[config.mk]
export PLATFORM = ihp-sg13g2
export DESIGN_NAME = color_seq_ctrl
export DESIGN_NICKNAME = d
export VERILOG_FILES = /design/src/rtl/color_seq_ctrl.sv
export SDC_FILE = /design/constraint.sdc
export NUM_CORES = 1
export LEC_CHECK = 0
export ABC_AREA = 1
export BUFFER_PORTS_ARGS = -buffer_cell sg13g2_buf_2
export CAP_MARGIN = 20
export CORE_MARGIN = 20
export CORE_UTILIZATION = 50
export DETAILED_ROUTE_END_ITERATION = 7
export HOLD_SLACK_MARGIN = 0.15
export MAX_ROUTING_LAYER = Metal4
export PLACE_DENSITY_LB_ADDON = 0.12
export SETUP_SLACK_MARGIN = 0.2
export SYNTH_ARGS = -nofsm -noshare
export SYNTH_HDL_FRONTEND = slang
export SYNTH_SLANG_ARGS = --single-unit
[constraint.sdc]
create_clock -name clk -period 3.15 [get_ports clk]
set_clock_uncertainty 0.2 [all_clocks]
set_input_delay 0.63 -clock clk [delete_from_list [all_inputs] [get_ports clk]]
set_output_delay 0.63 -clock clk [all_outputs]
set_load 0.05 [all_outputs]
[src/rtl/color_seq_ctrl.sv]
// color_seq_ctrl: steps the colour detector through a target list and turns per-frame
// detections into motor commands. Build macro COLOR_SEQ_TIMEOUT_EN enables the per-colour search timeout.
module color_seq_ctrl #(
    parameter int LOCK_FRAMES   = 3,
    parameter int LOST_FRAMES   = 5,
    parameter int FRAME_TIMEOUT = 30
) (
    input  logic       clk,
    input  logic       reset,
    input  logic       start,
    input  logic       frame_done,
    input  logic [2:0] detect_mode,
    input  logic       at_target,
    input  logic [7:0] color_list,
    input  logic [1:0] num_colors,
    output logic [1:0] color_mode,
    output logic [2:0] motor_cmd,
    output logic       locked,
    output logic       seq_done,
    output logic       busy
);

    // state  | meaning
    // IDLE   | waiting for start, motor stopped
    // SETTLE | colour just changed, dropping the stale frame
    // SEARCH | rotating, counting consecutive hits toward a lock
    // TRACK  | locked, steering from the detector, counting misses
    // DONE   | whole list visited, waiting for a restart
    typedef enum logic [2:0] {
        S_IDLE   = 3'd0,
        S_SETTLE = 3'd1,
        S_SEARCH = 3'd2,
        S_TRACK  = 3'd3,
        S_DONE   = 3'd4
    } state_t;

    localparam logic [2:0] M_STOP   = 3'd0;
    localparam logic [2:0] M_ROTATE = 3'd4;

    localparam int HIT_W  = $clog2(LOCK_FRAMES + 1);
    localparam int MISS_W = $clog2(LOST_FRAMES + 1);
`ifdef COLOR_SEQ_TIMEOUT_EN
    localparam int FRM_W  = $clog2(FRAME_TIMEOUT + 1);
`endif

    state_t              r_state;
    logic [1:0]          r_idx;
    logic [1:0]          r_color;
    logic [2:0]          r_motor;
    logic                r_locked;
    logic                r_seq_done;
    logic                r_busy;
    logic [HIT_W-1:0]    r_hit_cnt;
    logic [MISS_W-1:0]   r_miss_cnt;
`ifdef COLOR_SEQ_TIMEOUT_EN
    logic [FRM_W-1:0]    r_frame_cnt;
`endif

    logic       w_hit;
    logic       w_lock;
    logic       w_last;
    logic [1:0] w_idx_next;
    logic [1:0] w_color_next;
    logic [2:0] w_track_cmd;

    // Codes 4-7 have bit 2 set and count as a miss.
    assign w_hit        = ~detect_mode[2] & (detect_mode[1:0] != 2'd0);
    assign w_track_cmd  = {1'b0, detect_mode[1:0]};
    assign w_lock       = w_hit && (r_hit_cnt == HIT_W'(LOCK_FRAMES - 1));
    assign w_last       = (r_idx == num_colors);
    assign w_idx_next   = w_last ? 2'd0 : r_idx + 2'd1;
    assign w_color_next = color_list[{w_idx_next, 1'b0} +: 2];

    always_ff @(posedge clk) begin
        if (reset) begin
            r_state     <= S_IDLE;
            r_idx       <= 2'd0;
            r_color     <= 2'd0;
            r_motor     <= M_STOP;
            r_locked    <= 1'b0;
            r_seq_done  <= 1'b0;
            r_busy      <= 1'b0;
            r_hit_cnt   <= '0;
            r_miss_cnt  <= '0;
`ifdef COLOR_SEQ_TIMEOUT_EN
            r_frame_cnt <= '0;
`endif
        end else begin
            case (r_state)
                S_IDLE, S_DONE: begin
                    if (start) begin
                        r_state     <= S_SETTLE;
                        r_idx       <= 2'd0;
                        r_color     <= color_list[1:0];
                        r_motor     <= M_STOP;
                        r_locked    <= 1'b0;
                        r_seq_done  <= 1'b0;
                        r_busy      <= 1'b1;
                        r_hit_cnt   <= '0;
                        r_miss_cnt  <= '0;
`ifdef COLOR_SEQ_TIMEOUT_EN
                        r_frame_cnt <= '0;
`endif
                    end
                end

                S_SETTLE: begin
                    if (frame_done) begin
                        r_state <= S_SEARCH;
                        r_motor <= M_ROTATE;
                    end
                end

                S_SEARCH: begin
                    if (frame_done) begin
                        if (w_lock) begin
                            r_state     <= S_TRACK;
                            r_locked    <= 1'b1;
                            r_motor     <= w_track_cmd;
                            r_hit_cnt   <= '0;
                            r_miss_cnt  <= '0;
`ifdef COLOR_SEQ_TIMEOUT_EN
                            r_frame_cnt <= '0;
                        end else if (r_frame_cnt == FRM_W'(FRAME_TIMEOUT - 1)) begin
                            r_state     <= S_SETTLE;
                            r_idx       <= w_idx_next;
                            r_color     <= w_color_next;
                            r_motor     <= M_STOP;
                            r_hit_cnt   <= '0;
                            r_miss_cnt  <= '0;
                            r_frame_cnt <= '0;
`endif
                        end else begin
                            r_hit_cnt   <= w_hit ? r_hit_cnt + HIT_W'(1) : '0;
`ifdef COLOR_SEQ_TIMEOUT_EN
                            r_frame_cnt <= r_frame_cnt + FRM_W'(1);
`endif
                        end
                    end
                end

                S_TRACK: begin
                    // Arrival outranks a frame result arriving in the same cycle.
                    if (at_target) begin
                        r_motor     <= M_STOP;
                        r_locked    <= 1'b0;
                        r_hit_cnt   <= '0;
                        r_miss_cnt  <= '0;
`ifdef COLOR_SEQ_TIMEOUT_EN
                        r_frame_cnt <= '0;
`endif
                        if (w_last) begin
                            r_state    <= S_DONE;
                            r_seq_done <= 1'b1;
                            r_busy     <= 1'b0;
                        end else begin
                            r_state <= S_SETTLE;
                            r_idx   <= w_idx_next;
                            r_color <= w_color_next;
                        end
                    end else if (frame_done) begin
                        if (w_hit) begin
                            r_motor    <= w_track_cmd;
                            r_miss_cnt <= '0;
                        end else if (r_miss_cnt == MISS_W'(LOST_FRAMES - 1)) begin
                            r_state     <= S_SEARCH;
                            r_locked    <= 1'b0;
                            r_motor     <= M_ROTATE;
                            r_hit_cnt   <= '0;
                            r_miss_cnt  <= '0;
`ifdef COLOR_SEQ_TIMEOUT_EN
                            r_frame_cnt <= '0;
`endif
                        end else begin
                            r_miss_cnt <= r_miss_cnt + MISS_W'(1);
                        end
                    end
                end

                default: begin
                    r_state    <= S_IDLE;
                    r_motor    <= M_STOP;
                    r_locked   <= 1'b0;
                    r_seq_done <= 1'b0;
                    r_busy     <= 1'b0;
                end
            endcase
        end
    end

    assign color_mode = r_color;
    assign motor_cmd  = r_motor;
    assign locked     = r_locked;
    assign seq_done   = r_seq_done;
    assign busy       = r_busy;

endmodule

* Word level (Yosys, flattened, before mapping)
Cells that the tools add are included.
** Word-level totals
- Logic and storage cells :: 107
- Output and inout bits :: 8
- Input bits :: 18
- Register bits after elaboration :: 18
** Cells by class
- Reductions and logical operators :: 14
- Shift-type cells :: 1
- Multiplexer cells :: 58
- Bitwise logic cells :: 4
- $add $sub $neg :: 3
- Equality and inequality tests :: 18
** Operator list (number)
- $mux 3 :: 23
- $mux 2 :: 14
- $pmux 3 s4 :: 2
- $ne 2x2->1 const B :: 7
- $reduce_and 7->1 :: 2
- $mux 1 :: 12
- $reduce_and 6->1 :: 2
- $ne 3x3->1 const B :: 3
- $pmux 3 s3 :: 1
- $pmux 2 s2 :: 2
- $reduce_and 4->1 :: 2
- $shiftx 8x4->2 :: 1
- $eq 3x2->1 const B :: 2
- $eq 3x3->1 const B :: 2
- $pmux 1 s3 :: 2
- $pmux 2 s3 :: 1
- $reduce_and 5->1 :: 1
- $add 2x1->2 const B :: 2
- $ne 4x4->1 const B :: 1
- $pmux 1 s4 :: 1
- $reduce_bool 2->1 :: 2
- $reduce_or 2->1 :: 2
- $add 3x1->3 const B :: 1
- $eq 3x1->1 const B :: 1
- other kinds (7) :: 9

* Depth between registers and ports, before layout
Gate-level depths: netlist (run 1).
- Depth in word-level cells :: 6
- Gate-level depth with buffers :: 11
- Mapped depth without buffers :: 11

* Worst setup path after synthesis (run 1)
OpenSTA, ideal clock, no wires.
- Kind :: input port to flip-flop
- From :: in detect_mode[1]
- To :: reg r_state[0]
- Path buffers :: 0
- Arrival :: 1.245 ns
- Library setup time :: 0.120 ns
- Cell stages on the path :: 7
- Setup slack :: 1.584 ns
- Cell sequence :: o21ai_1 -> nand2_1 -> a21oi_2 -> nor2b_2 -> nand2_2 -> nand2_1 -> nor2b_1
** On the way
- Word-level cells in the longest chain between the ends :: 5
** RTL lines
- start, declared :: line 12 : input logic [2:0] detect_mode,
- $reduce_bool 2->1 * :: line 67 : assign w_hit = ~detect_mode[2] & (detect_mode[1:0] != 2'd0);
- $and 1x1->1 * :: line 67
- $logic_and 1x1->1 :: line 69 : assign w_lock = w_hit && (r_hit_cnt == HIT_W'(LOCK_FRAMES - 1));
- $ne 2x2->1 (no source line)
- $reduce_and 7->1 (no source line) *
- end signal, assigned :: line 76 : r_state <= S_IDLE;
- end signal, assigned :: line 92 : r_state <= S_SETTLE;
- end signal, assigned :: line 109 : r_state <= S_SEARCH;
- end, declared :: line 46 : state_t r_state;
Mark *: on every way between the ends. The rest lies on a longest branch, timed or not.
A chain may end at the register's enable or synchronous reset.

* Worst setup path in the final report (run 1)
- From :: in detect_mode[1]
- To :: reg r_state[2]
Same word-level chain as after synthesis.

==> summary.md, run 1 <==
| Metric | Value |
|---|---|
| Max-fanout violation count | `0` |
| WP buf/inv | `1` |
| Post-DR wirelength/cell | `18.0 um` |
| Hold buffers post-CTS | `8` |
| Period Utilization, post-route | `0.503` |
| Main flop type after synthesis | `dfrbpq_1` |
| Detail Placement HPWL | `3.49 mm` |
| CP max stage cell | `nor2b_2` |
| CP max FO | `5` |
| Post_cts resized | `0` |
| DRC viols | `0` |
| Leak pwr | `89.3 nW` |
| Sink Count | `18` |
| HP Class | `register to register` |
| H-tree depth | `2` |
| Synth area leaders | `dfrbpq_1 39%, nand2_1 12%, nor2_1 7.8%` |
| Worst skew pair latency | `0.20 ns` |
| Multi-input logic area | `0.00117 mm^2` |
| Synth Warn # | `1` |
| CP Cell Sequence | `buf_2, o21ai_1, nand2_1, a21oi_2, nor2b_2, nand2_2, nand2_1, nor2b_1` |
| Antenna-violating nets left | `0` |
| Setup CP Type | `input port to register` |
| Arrival @ worst endpoint | `1.45 ns` |
| Unrepaired setup endpoints after global routing | `no` |
| CTS Root Cell | `buf_2` |
| Crit path max-delay family | `simple AND/OR/NAND/NOR gates` |
| Vias in the first global route | `1,193` |
| Ports | `26` |
| Largest net degree at the start of global routing | `9` |
| CTS Buf Count | `5` |
| Filler cells | `226` |
| Router iterations before antenna repair | `4` |
| Tot GR Track Use | `0.0781` |
| Commonest cells in the synthesized netlist | `37 x nand2_1, 24 x nor2_1, 19 x inv_1, 18 x dfrbpq_1, 15 x a21oi_1` |
| GP Congestion | `0.582` |
| First-pass GRT wire length | `6.96 mm` |
| Setup Buffers After CTS | `0` |
| Setup crit start kind | `input port` |
| Final count of pins violating max slew | `0` |
| Final Setup Violations | `0` |
| Gr ovfl total | `0` |
| Syn Area/Cell | `12.7 um^2` |
| Worst-path clk slew | `0.07 ns` |
| Vias/cell | `5.09` |
| Port buffer count | `25` |
| Initial drt markers | `68` |
| Die height | `107 um` |
| Clock tree buffer depth | `2` |
| CP required | `3.02 ns` |
| Area delta synth->final | `23.3%` |
| Starting density of the core | `0.558` |
| Ant. Diodes | `0` |
| Worst-margin pin slew | `0.243 ns` |
| Layout Nets | `251` |
| CP dominant cell by count | `nand2_1` |
| Seq. cell area | `882 um^2` |
| Synthesized cell area | `0.00223 mm^2` |
| Wirelength, routed | `4.19 mm` |
| Share of cells above drive strength 1 | `0.219` |
| Tmin final | `1.58 ns` |
| Top cell type's share of synthesized area | `0.395` |
| Max cap viols | `0` |
| Most instantiated library cell after synthesis | `nand2_1` |
| Vias | `1,187` |
| Status | `finished, final reports clean` |
| Slowest Stage Delay on Critical Path | `0.17 ns` |
| Power Density | `295 mW/mm^2` |
| Site Rows | `16` |
| Setup total negative slack | `0 ns` |
| Layout Utilization | `0.688` |
| Fmax | `631 MHz` |
| Initial antenna violation count | `0` |
| Die area | `0.0114 mm^2` |
| Crit. End Element | `register` |
| Distinct cells, synth | `23` |
| Core Region | `0.00401 mm^2` |
| IR drop worst, VDD | `0.00471 V` |
| Sequential area share after synthesis | `0.395` |
| Hold slack | `0.151 ns` |
| Post-Synthesis Cells | `176` |
| Hold Vio Cnt, Final | `0` |
| Relative slew slack | `0.903` |
| Leading area contributor after synthesis | `dfrbpq_1` |
| #FFs+latches synth | `18` |
| Die width | `107 um` |
| TritonCTS clock tree | `built` |
| Tap cell count | `0` |
## metal layers
metal | part of all wire | global-route usage | wire length, um
Metal2 | 0.57 | 0.154 | 2380
Metal5 | 0 | - | 0
Metal3 | 0.40 | 0.0800 | 1700
Metal4 | 0.026 | 0 | 110
## power by group
group          internal [mW]  switching (mW)
sequential             0.373          0.0226
clock                 0.0335          0.0537
combinational          0.123           0.207
## cell families (layout without fill, tap and decap cells)
family                 Yosys count  after routing  share of synthesized area
AO/OA/AOI/OAI                   28             28                      0.119
AND/OR/NAND/NOR                100            100                      0.378
flip-flops                      18             18                      0.395
XOR/XNOR                         4              4                     0.0260
other                            1             18                    0.00325
buffers and inverters           25             65                     0.0796
## cell type report
class                   instances  share of cell area
flip-flops and latches         18               0.320
tie cells                      18              0.0474
repair buffers                 34               0.132
clock buffers                   5              0.0165
clock inverters                 2             0.00395
multi-input cells             132               0.424
inverters                      24              0.0560
## final timing paths
kind | startpoint | to | slack, ns | depth (start not counted)
setup reg to reg | r_state[0] | motor_cmd[2] | 1.76 | 8
setup / recovery | detect_mode[1] | r_state[2] | 1.57 | 8
hold reg to reg | color_mode[1] | color_mode[1] | 0.15 | 2
hold / removal | color_mode[1] | color_mode[1] | 0.15 | 2
## flip-flops by register name, summed over array words and instances, names as in the netlist
name and flops:
locked 1, r_state 3, busy 1, motor_cmd 3
seq_done 1, r_hit_cnt 2, r_idx 2, color_mode 2
r_miss_cnt 3
## cell usage in the layout (no fill, tap or decap), types with 3 or more instances in the layout
cell	synthesis	routed
nor2b_1	8	8
nand2_2	5	5
nand3_1	12	12
buf_2	0	30
nor2_2	5	5
nand2_1	37	37
dlygate4sd3_1	0	8
inv_2	3	3
nor3_2	3	3
a21oi_1	15	15
o21ai_1	11	11
tiehi	1	18
nor2_1	24	24
dfrbpq_1	18	18
xnor2_1	3	3
inv_1	19	21
## worst min-delay path, delay by kind of cell (launching register included)
kind               cells  cell delay, ns
AOI/OAI and AO/OA      2            0.13
DFF                    1            0.20
## per-stage QoR
| stage | instance area, um^2 | power, mW | setup slack, ns | instances |
|---|---|---|---|---|
| after CTS | 2750 | 0.815 | 1.57 | 233 |
| after global routing | 2750 | 0.865 | 1.49 | 233 |
| after global placement | 2570 | 0.703 | 1.43 | 218 |
| final | 2750 | 0.813 | 1.57 | 233 |
| after detailed placement | 2570 | 0.712 | 1.38 | 218 |
| after floorplan | 2360 | 0.636 | 1.58 | 193 |
Power figures use the tool's default switching activity.
==> run 2, diff against run 1 <==
==> constraint.sdc (replaced) <==
create_clock -name clk -period 1.45 [get_ports clk]
set_clock_uncertainty 0.2 [all_clocks]
set_input_delay 0.29 -clock clk [delete_from_list [all_inputs] [get_ports clk]]
set_output_delay 0.29 -clock clk [all_outputs]
set_load 0.05 [all_outputs]
==> run 2 against run 1 <==
Total power grew 140%. Sequential cell count is the same. Critical path type is now register to register. Utilization rose by 8.0 points. Cell count rose by 11%. Die area did not move. Worst hold slack worse by 0.061 ns. Setup slack worse by 1.4 ns. Wire length increased by 29%. Critical path depth rose by 1. Count of clock-buffer cells in the layout is the same. Non-clock buffer count grew 26.
==> summary.md, run 2 (synthesis gave the netlist of run 1 again) <==
| Metric | Value |
|---|---|
| Most frequent cells in the layout | `35 x buf_2, 28 x nand2_1, 24 x buf_1` |
| Relative slew slack | `0.912 (+0.00882)` |
| Area delta synth->final | `37.6%` |
| GP Congestion | `0.581 (about the same)` |
| Layout Utilization | `0.767 (+0.0797)` |
| Crit. End Element | `register` |
| Ports | `26 (unchanged)` |
| CP Cell Sequence | `inv_1, nand2_2, nand2_1, inv_1, nor2_2, nand3_1, buf_2, o21ai_1, a21oi_1` |
| Starting density of the core | `0.558 (unchanged)` |
| Die area | `0.0114 mm^2 (unchanged)` |
| Share of cells above drive strength 1 | `0.363 (+0.144)` |
| Final Setup Violations | `0 (unchanged)` |
| Leak pwr | `77.7 nW (-13%)` |
| CP required | `1.33 ns (-1.69 ns)` |
| Wirelength, routed | `5.39 mm (+29%)` |
| TritonCTS clock tree | `built` |
| Vias in the first global route | `1,314 (+10%)` |
| Logic pwr share | `0.463 (+0.056)` |
| Router iterations before antenna repair | `4 (unchanged)` |
| Final count of pins violating max slew | `0 (unchanged)` |
| Status | `finished, final reports clean` |
| Antenna-violating nets left | `0 (unchanged)` |
| Ant. Diodes | `0 (unchanged)` |
| Hold Vio Cnt, Final | `0 (unchanged)` |
| Clock share of power | `0.094 (-0.013)` |
| Vias | `1,420 (+20%)` |
| Worst skew pair latency | `0.19 ns (about the same)` |
| Fin area | `0.00307 mm^2 (+12%)` |
| Net Sw Frac | `0.366 (+0.0167)` |
| Site Rows | `16 (unchanged)` |
| Vias/cell | `5.48 (+7.6%)` |
| Period Utilization, post-route | `0.907` |
| Sink Count | `18 (unchanged)` |
| Fin cells | `259 (+11%)` |
| CTS Buf Count | `5 (unchanged)` |
| Initial antenna violation count | `0 (unchanged)` |
| CP max FO | `4 (-1)` |
| Dpl cell area | `0.00257 mm^2 (+0.28%)` |
| Die height | `107 um (unchanged)` |
| Max-fanout violation count | `0 (unchanged)` |
| Max cap viols | `0 (unchanged)` |
| Hold buffers post-CTS | `6 (-2)` |
| Tap cell count | `0 (unchanged)` |
| Unrepaired setup endpoints after global routing | `yes` |
| CP dominant cell by count | `inv_1` |
| Placed cell count | `219 (+0.46%)` |
| Commonest non-fill, non-tap cell in the layout | `buf_2` |
| Die width | `107 um (unchanged)` |
| Setup crit start kind | `register` |
| Fmax | `760 MHz` |
| Tot GR Track Use | `0.0910 (+0.0129)` |
| DRC viols | `0 (unchanged)` |
| Arrival @ worst endpoint | `1.19 ns (-0.26 ns)` |
| Initial drt markers | `183 (+170%)` |
| H-tree depth | `2 (unchanged)` |
| Part of the power in registers | `0.443 (-0.043)` |
| HP Class | `input port to register` |
| Slowest Stage Delay on Critical Path | `0.22 ns (+0.05 ns)` |
| Core Region | `0.00401 mm^2 (unchanged)` |
| Setup CP Type | `register to register` |
| CTS Root Cell | `buf_2` |
| Pint | `1.25 mW (+140%)` |
| CP max stage cell | `dfrbpq_2` |
| Detail Placement HPWL | `3.69 mm (+5.8%)` |
| Worst-path clk slew | `0.06 ns (about the same)` |
| Power Density | `642 mW/mm^2 (+120%)` |
| Net Switching | `0.721 mW (+150%)` |
| Layout Nets | `277 (+10%)` |
| Largest net degree at the start of global routing | `9 (unchanged)` |
| Gr ovfl total | `0 (unchanged)` |
| Tmin final | `1.32 ns` |
| First-pass GRT wire length | `8.04 mm (+16%)` |
| Worst-margin pin slew | `0.221 ns (-0.0221 ns)` |
| Crit path max-delay family | `simple AND/OR/NAND/NOR gates` |
| WP buf/inv | `3 (+2)` |
| IR drop worst, VDD | `0.00539 V (+14%)` |
| Post-DR wirelength/cell | `20.8 um (+16%)` |
| Port buffer count | `25 (unchanged)` |
| Clock tree buffer depth | `2 (unchanged)` |
run 2: cell count changes in the layout (fill, tap and decap cells not counted), sizes merged:
cell,before,now
dlygate4sd3,8,6
buf,31,59
run 2: area by class of cell:
type	count	area (um^2)
tie	18	131
multi-input combinational	132	1290
sequential	18	896
clock buffer	5	45.4
inverter	24	156
timing repair buffer	60	544
fill	188	933
clock inverter	2	10.9
run 2: what timing repair did:
action	4_1_cts	5_1_grt
gates resized for setup	10	32
setup endpoints to repair	17	18
hold endpoints to repair	10	5
pin swaps	10	21
setup buffers	13	14
run 2: per-stage QoR:
step                      TNS [ns]  total power [mW]  hold slack [ns]  setup slack [ns]
after floorplan                  0              1.38           0.0921             0.224
after global placement           0              1.53           0.0774            0.0438
after detailed placement   -0.0113              1.56           0.0814           -0.0113
after CTS                        0              1.83           0.0688             0.194
after global routing             0              2.08           0.0751            0.0769
final                            0              1.97           0.0892             0.135
run 2: final timing paths:
kind,depth (start not counted),endpoint,slack [ns],start
max,9,r_miss_cnt[0],0.13,r_state[1]
min,2,busy,0.09,reset
max reg2reg,9,r_miss_cnt[0],0.13,r_state[1]
min reg2reg,2,seq_done,0.13,seq_done
run 2: worst register-to-register path: cells and delay by family (launching register included):
family / cells / stage delay (ns)
buffers and inverters: 3 / 0.26
DFF: 1 / 0.22
and+or+nand+nor: 4 / 0.37
AOI/OAI and AO/OA: 2 / 0.17
run 2: layer usage:
metal | part of all wire | global-route usage | routed length [um]
Metal2 | 0.55 | 0.187 | 2960
Metal4 | 0.10 | 0.00653 | 541
Metal3 | 0.35 | 0.0826 | 1890
Metal5 | 0 | - | 0
run 2: power by group through the flow:
stage	clock [mW]	sequential, mW	combinational (mW)
global placement	0	0.872	0.659
CTS	0.195	0.867	0.769
floorplan	0	0.969	0.412
detailed placement	0	0.875	0.682
finish	0.186	0.874	0.913
global route	0.212	0.878	0.994
==> run 3, diff against run 2 <==
--- a/config.mk
+++ b/config.mk
@@ -8,8 +8,10 @@
 export ABC_AREA = 1
 export BUFFER_PORTS_ARGS = -buffer_cell sg13g2_buf_2
 export CAP_MARGIN = 20
+export CELL_PAD_IN_SITES_DETAIL_PLACEMENT = 0
+export CELL_PAD_IN_SITES_GLOBAL_PLACEMENT = 1
 export CORE_MARGIN = 20
-export CORE_UTILIZATION = 50
+export CORE_UTILIZATION = 38
 export DETAILED_ROUTE_END_ITERATION = 7
 export HOLD_SLACK_MARGIN = 0.15
 export MAX_ROUTING_LAYER = Metal4
==> run 3 against run 2 <==
Clock power increased by 37%. Utilization down 19 points. Cell count rose by 1.9%. First-iteration DRC count is 63% lower. Total power is 4.9% higher. Wire length shrank 9.4%. Via count shrank 8.7%. Worst hold slack improved by 0.024 ns. Global-route usage is 2.2 points lower. Combinational power grew 3.5%. Critical path type unchanged. Largest cell class unchanged. Largest power group unchanged. Highest routed layer unchanged.
==> summary.md, run 3 (synthesis gave the netlist of run 1 again) <==
| Metric | Value |
|---|---|
| Fmax | `792 MHz (+4.2%)` |
| Fin area | `0.00318 mm^2 (+3.4%)` |
| Worst skew pair latency | `0.19 ns (about the same)` |
| Setup total negative slack | `0 ns (unchanged)` |
| Vias | `1,296 (-8.7%)` |
| Setup crit start kind | `register` |
| Wirelength, routed | `4.88 mm (-9.4%)` |
| Arrival @ worst endpoint | `1.13 ns (-0.06 ns)` |
| Setup CP Type | `register to register` |
| Crit Reg-Reg Startpoint | `r_state[2]` |
| HP Class | `register to register` |
| Most frequent cells in the layout | `32 x buf_2, 26 x nand2_1, 21 x buf_1` |
| CTS Root Cell | `buf_4` |
| Largest net degree at the start of global routing | `9 (unchanged)` |
| Antenna-violating nets left | `0 (unchanged)` |
| Max cap viols | `0 (unchanged)` |
| Starting density of the core | `0.407 (-0.150)` |
| Detail Placement HPWL | `3.50 mm (-5.2%)` |
| Ant. Diodes | `0 (unchanged)` |
| Gr ovfl total | `0 (unchanged)` |
| Layout Utilization | `0.580 (-0.188)` |
| H-tree depth | `2 (unchanged)` |
| DRC viols | `0 (unchanged)` |
| GP Congestion | `0.593 (+2.0%)` |
| Worst-path clk slew | `0.04 ns (-0.02 ns)` |
| CTS Buf Count | `5 (unchanged)` |
| R2R setup slack | `0.19 ns (+0.05 ns)` |
| Die area | `0.0136 mm^2 (+19%)` |
| Period Utilization, post-route | `0.870 (-0.0367)` |
| Ports | `26 (unchanged)` |
| Die width | `117 um (+9.2%)` |
| First-pass GRT wire length | `7.63 mm (-5.0%)` |
| Site Rows | `19 (+3)` |
| Core Region | `0.00548 mm^2 (+37%)` |
| CP max FO | `5 (+1)` |
| Initial antenna violation count | `0 (unchanged)` |
| Crit. End Element | `register` |
| IR drop worst, VDD | `0.00617 V (+15%)` |
| Unrepaired setup endpoints after global routing | `yes` |
| Tap cell count | `0 (unchanged)` |
| Post-DR wirelength/cell | `18.5 um (-11%)` |
| Tmin final | `1.26 ns (-0.0532 ns)` |
| Dpl cell area | `0.00258 mm^2 (+0.28%)` |
| Vias/cell | `4.91 (-10%)` |
| Share of cells above drive strength 1 | `0.352 (-0.0107)` |
| CP required | `1.32 ns (about the same)` |
| Port buffer count | `25 (unchanged)` |
| Commonest non-fill, non-tap cell in the layout | `buf_2` |
| Hold Vio Cnt, Final | `0 (unchanged)` |
| Tot GR Track Use | `0.0688 (-0.0222)` |
| Max-fanout violation count | `0 (unchanged)` |
| Final count of pins violating max slew | `0 (unchanged)` |
| Layout Nets | `282 (+1.8%)` |
| Power Density | `652 mW/mm^2 (+1.5%)` |
| Router iterations before antenna repair | `4 (unchanged)` |
| Vias in the first global route | `1,383 (+5.3%)` |
| Clock tree buffer depth | `2 (unchanged)` |
| Hold Startpoint | `busy` |
| Area delta synth->final | `42.2%` |
| Leak pwr | `160 nW (+110%)` |
| TritonCTS clock tree | `built` |
| Crit path from | `r_state[2]` |
| Final Setup Violations | `0 (unchanged)` |
| Relative slew slack | `0.925 (+0.0129)` |
| Die height | `117 um (+9.2%)` |
| Sink Count | `18 (unchanged)` |
| Worst-margin pin slew | `0.189 ns (-0.0324 ns)` |
| Status | `finished, final reports clean` |
| Initial drt markers | `68 (-63%)` |
run 3: timing repair:
| item | 4_1_cts | 5_1_grt |
|---|---|---|
| setup endpoints to repair | 14 | 18 |
| resized for setup | 8 | 29 |
| setup buffers | 16 | 10 |
| hold buffers | 7 | 4 |
| endpoints found under the hold margin | 12 | 5 |
| pin swaps | 8 | 15 |
run 3: worst paths after layout:
check / cells after the start / endpoint
max: 10 / r_state[2]
min reg2reg: 2 / busy
min: 2 / busy
max reg2reg: 10 / r_state[2]
run 3: layout make-up:
| cell class | instances | area [um^2] |
|---|---|---|
| Inverter | 24 | 156 |
| Clock buffer | 5 | 72.6 |
| Tie cell | 18 | 131 |
| Sequential cell | 18 | 891 |
| Timing Repair Buffer | 65 | 637 |
| Multi-Input combinational cell | 132 | 1280 |
| Clock inverter | 2 | 10.9 |
| Fill cell | 324 | 2300 |
run 3: report_power, final:
part	internal (mW)	switching [mW]	total [mW]
Sequential	0.819	0.0514	0.870
Combinational	0.406	0.539	0.945
Clock	0.131	0.124	0.255
run 3: worst max-delay path, stage by stage (launching register included):
cell and delay (ns):
dfrbpq_2 0.20, inv_4 0.03, nand2_2 0.05, nor2_2 0.07
inv_2 0.05, nor2_2 0.05, a21oi_2 0.09, nor2b_2 0.18
nand2_2 0.09, nand2_1 0.04, nor2b_2 0.09
run 3: stage by stage:
step	power (mW)	std cells	hold slack [ns]	worst slack, ns
2_1_floorplan	1.38	193	0.0921	0.224
3_3_place_gp	1.54	220	0.0805	0.0692
3_5_place_dp	1.56	220	0.0788	0.0452
4_1_cts	1.95	250	0.0809	0.193
5_1_grt	2.20	264	0.152	0.109
6_report	2.07	264	0.113	0.188
run 3: per-layer routing:
metal	GRT usage	routed length [um]
Metal2	0.119	2800
Metal4	0	12
Metal3	0.0825	2070
Metal5	-	0
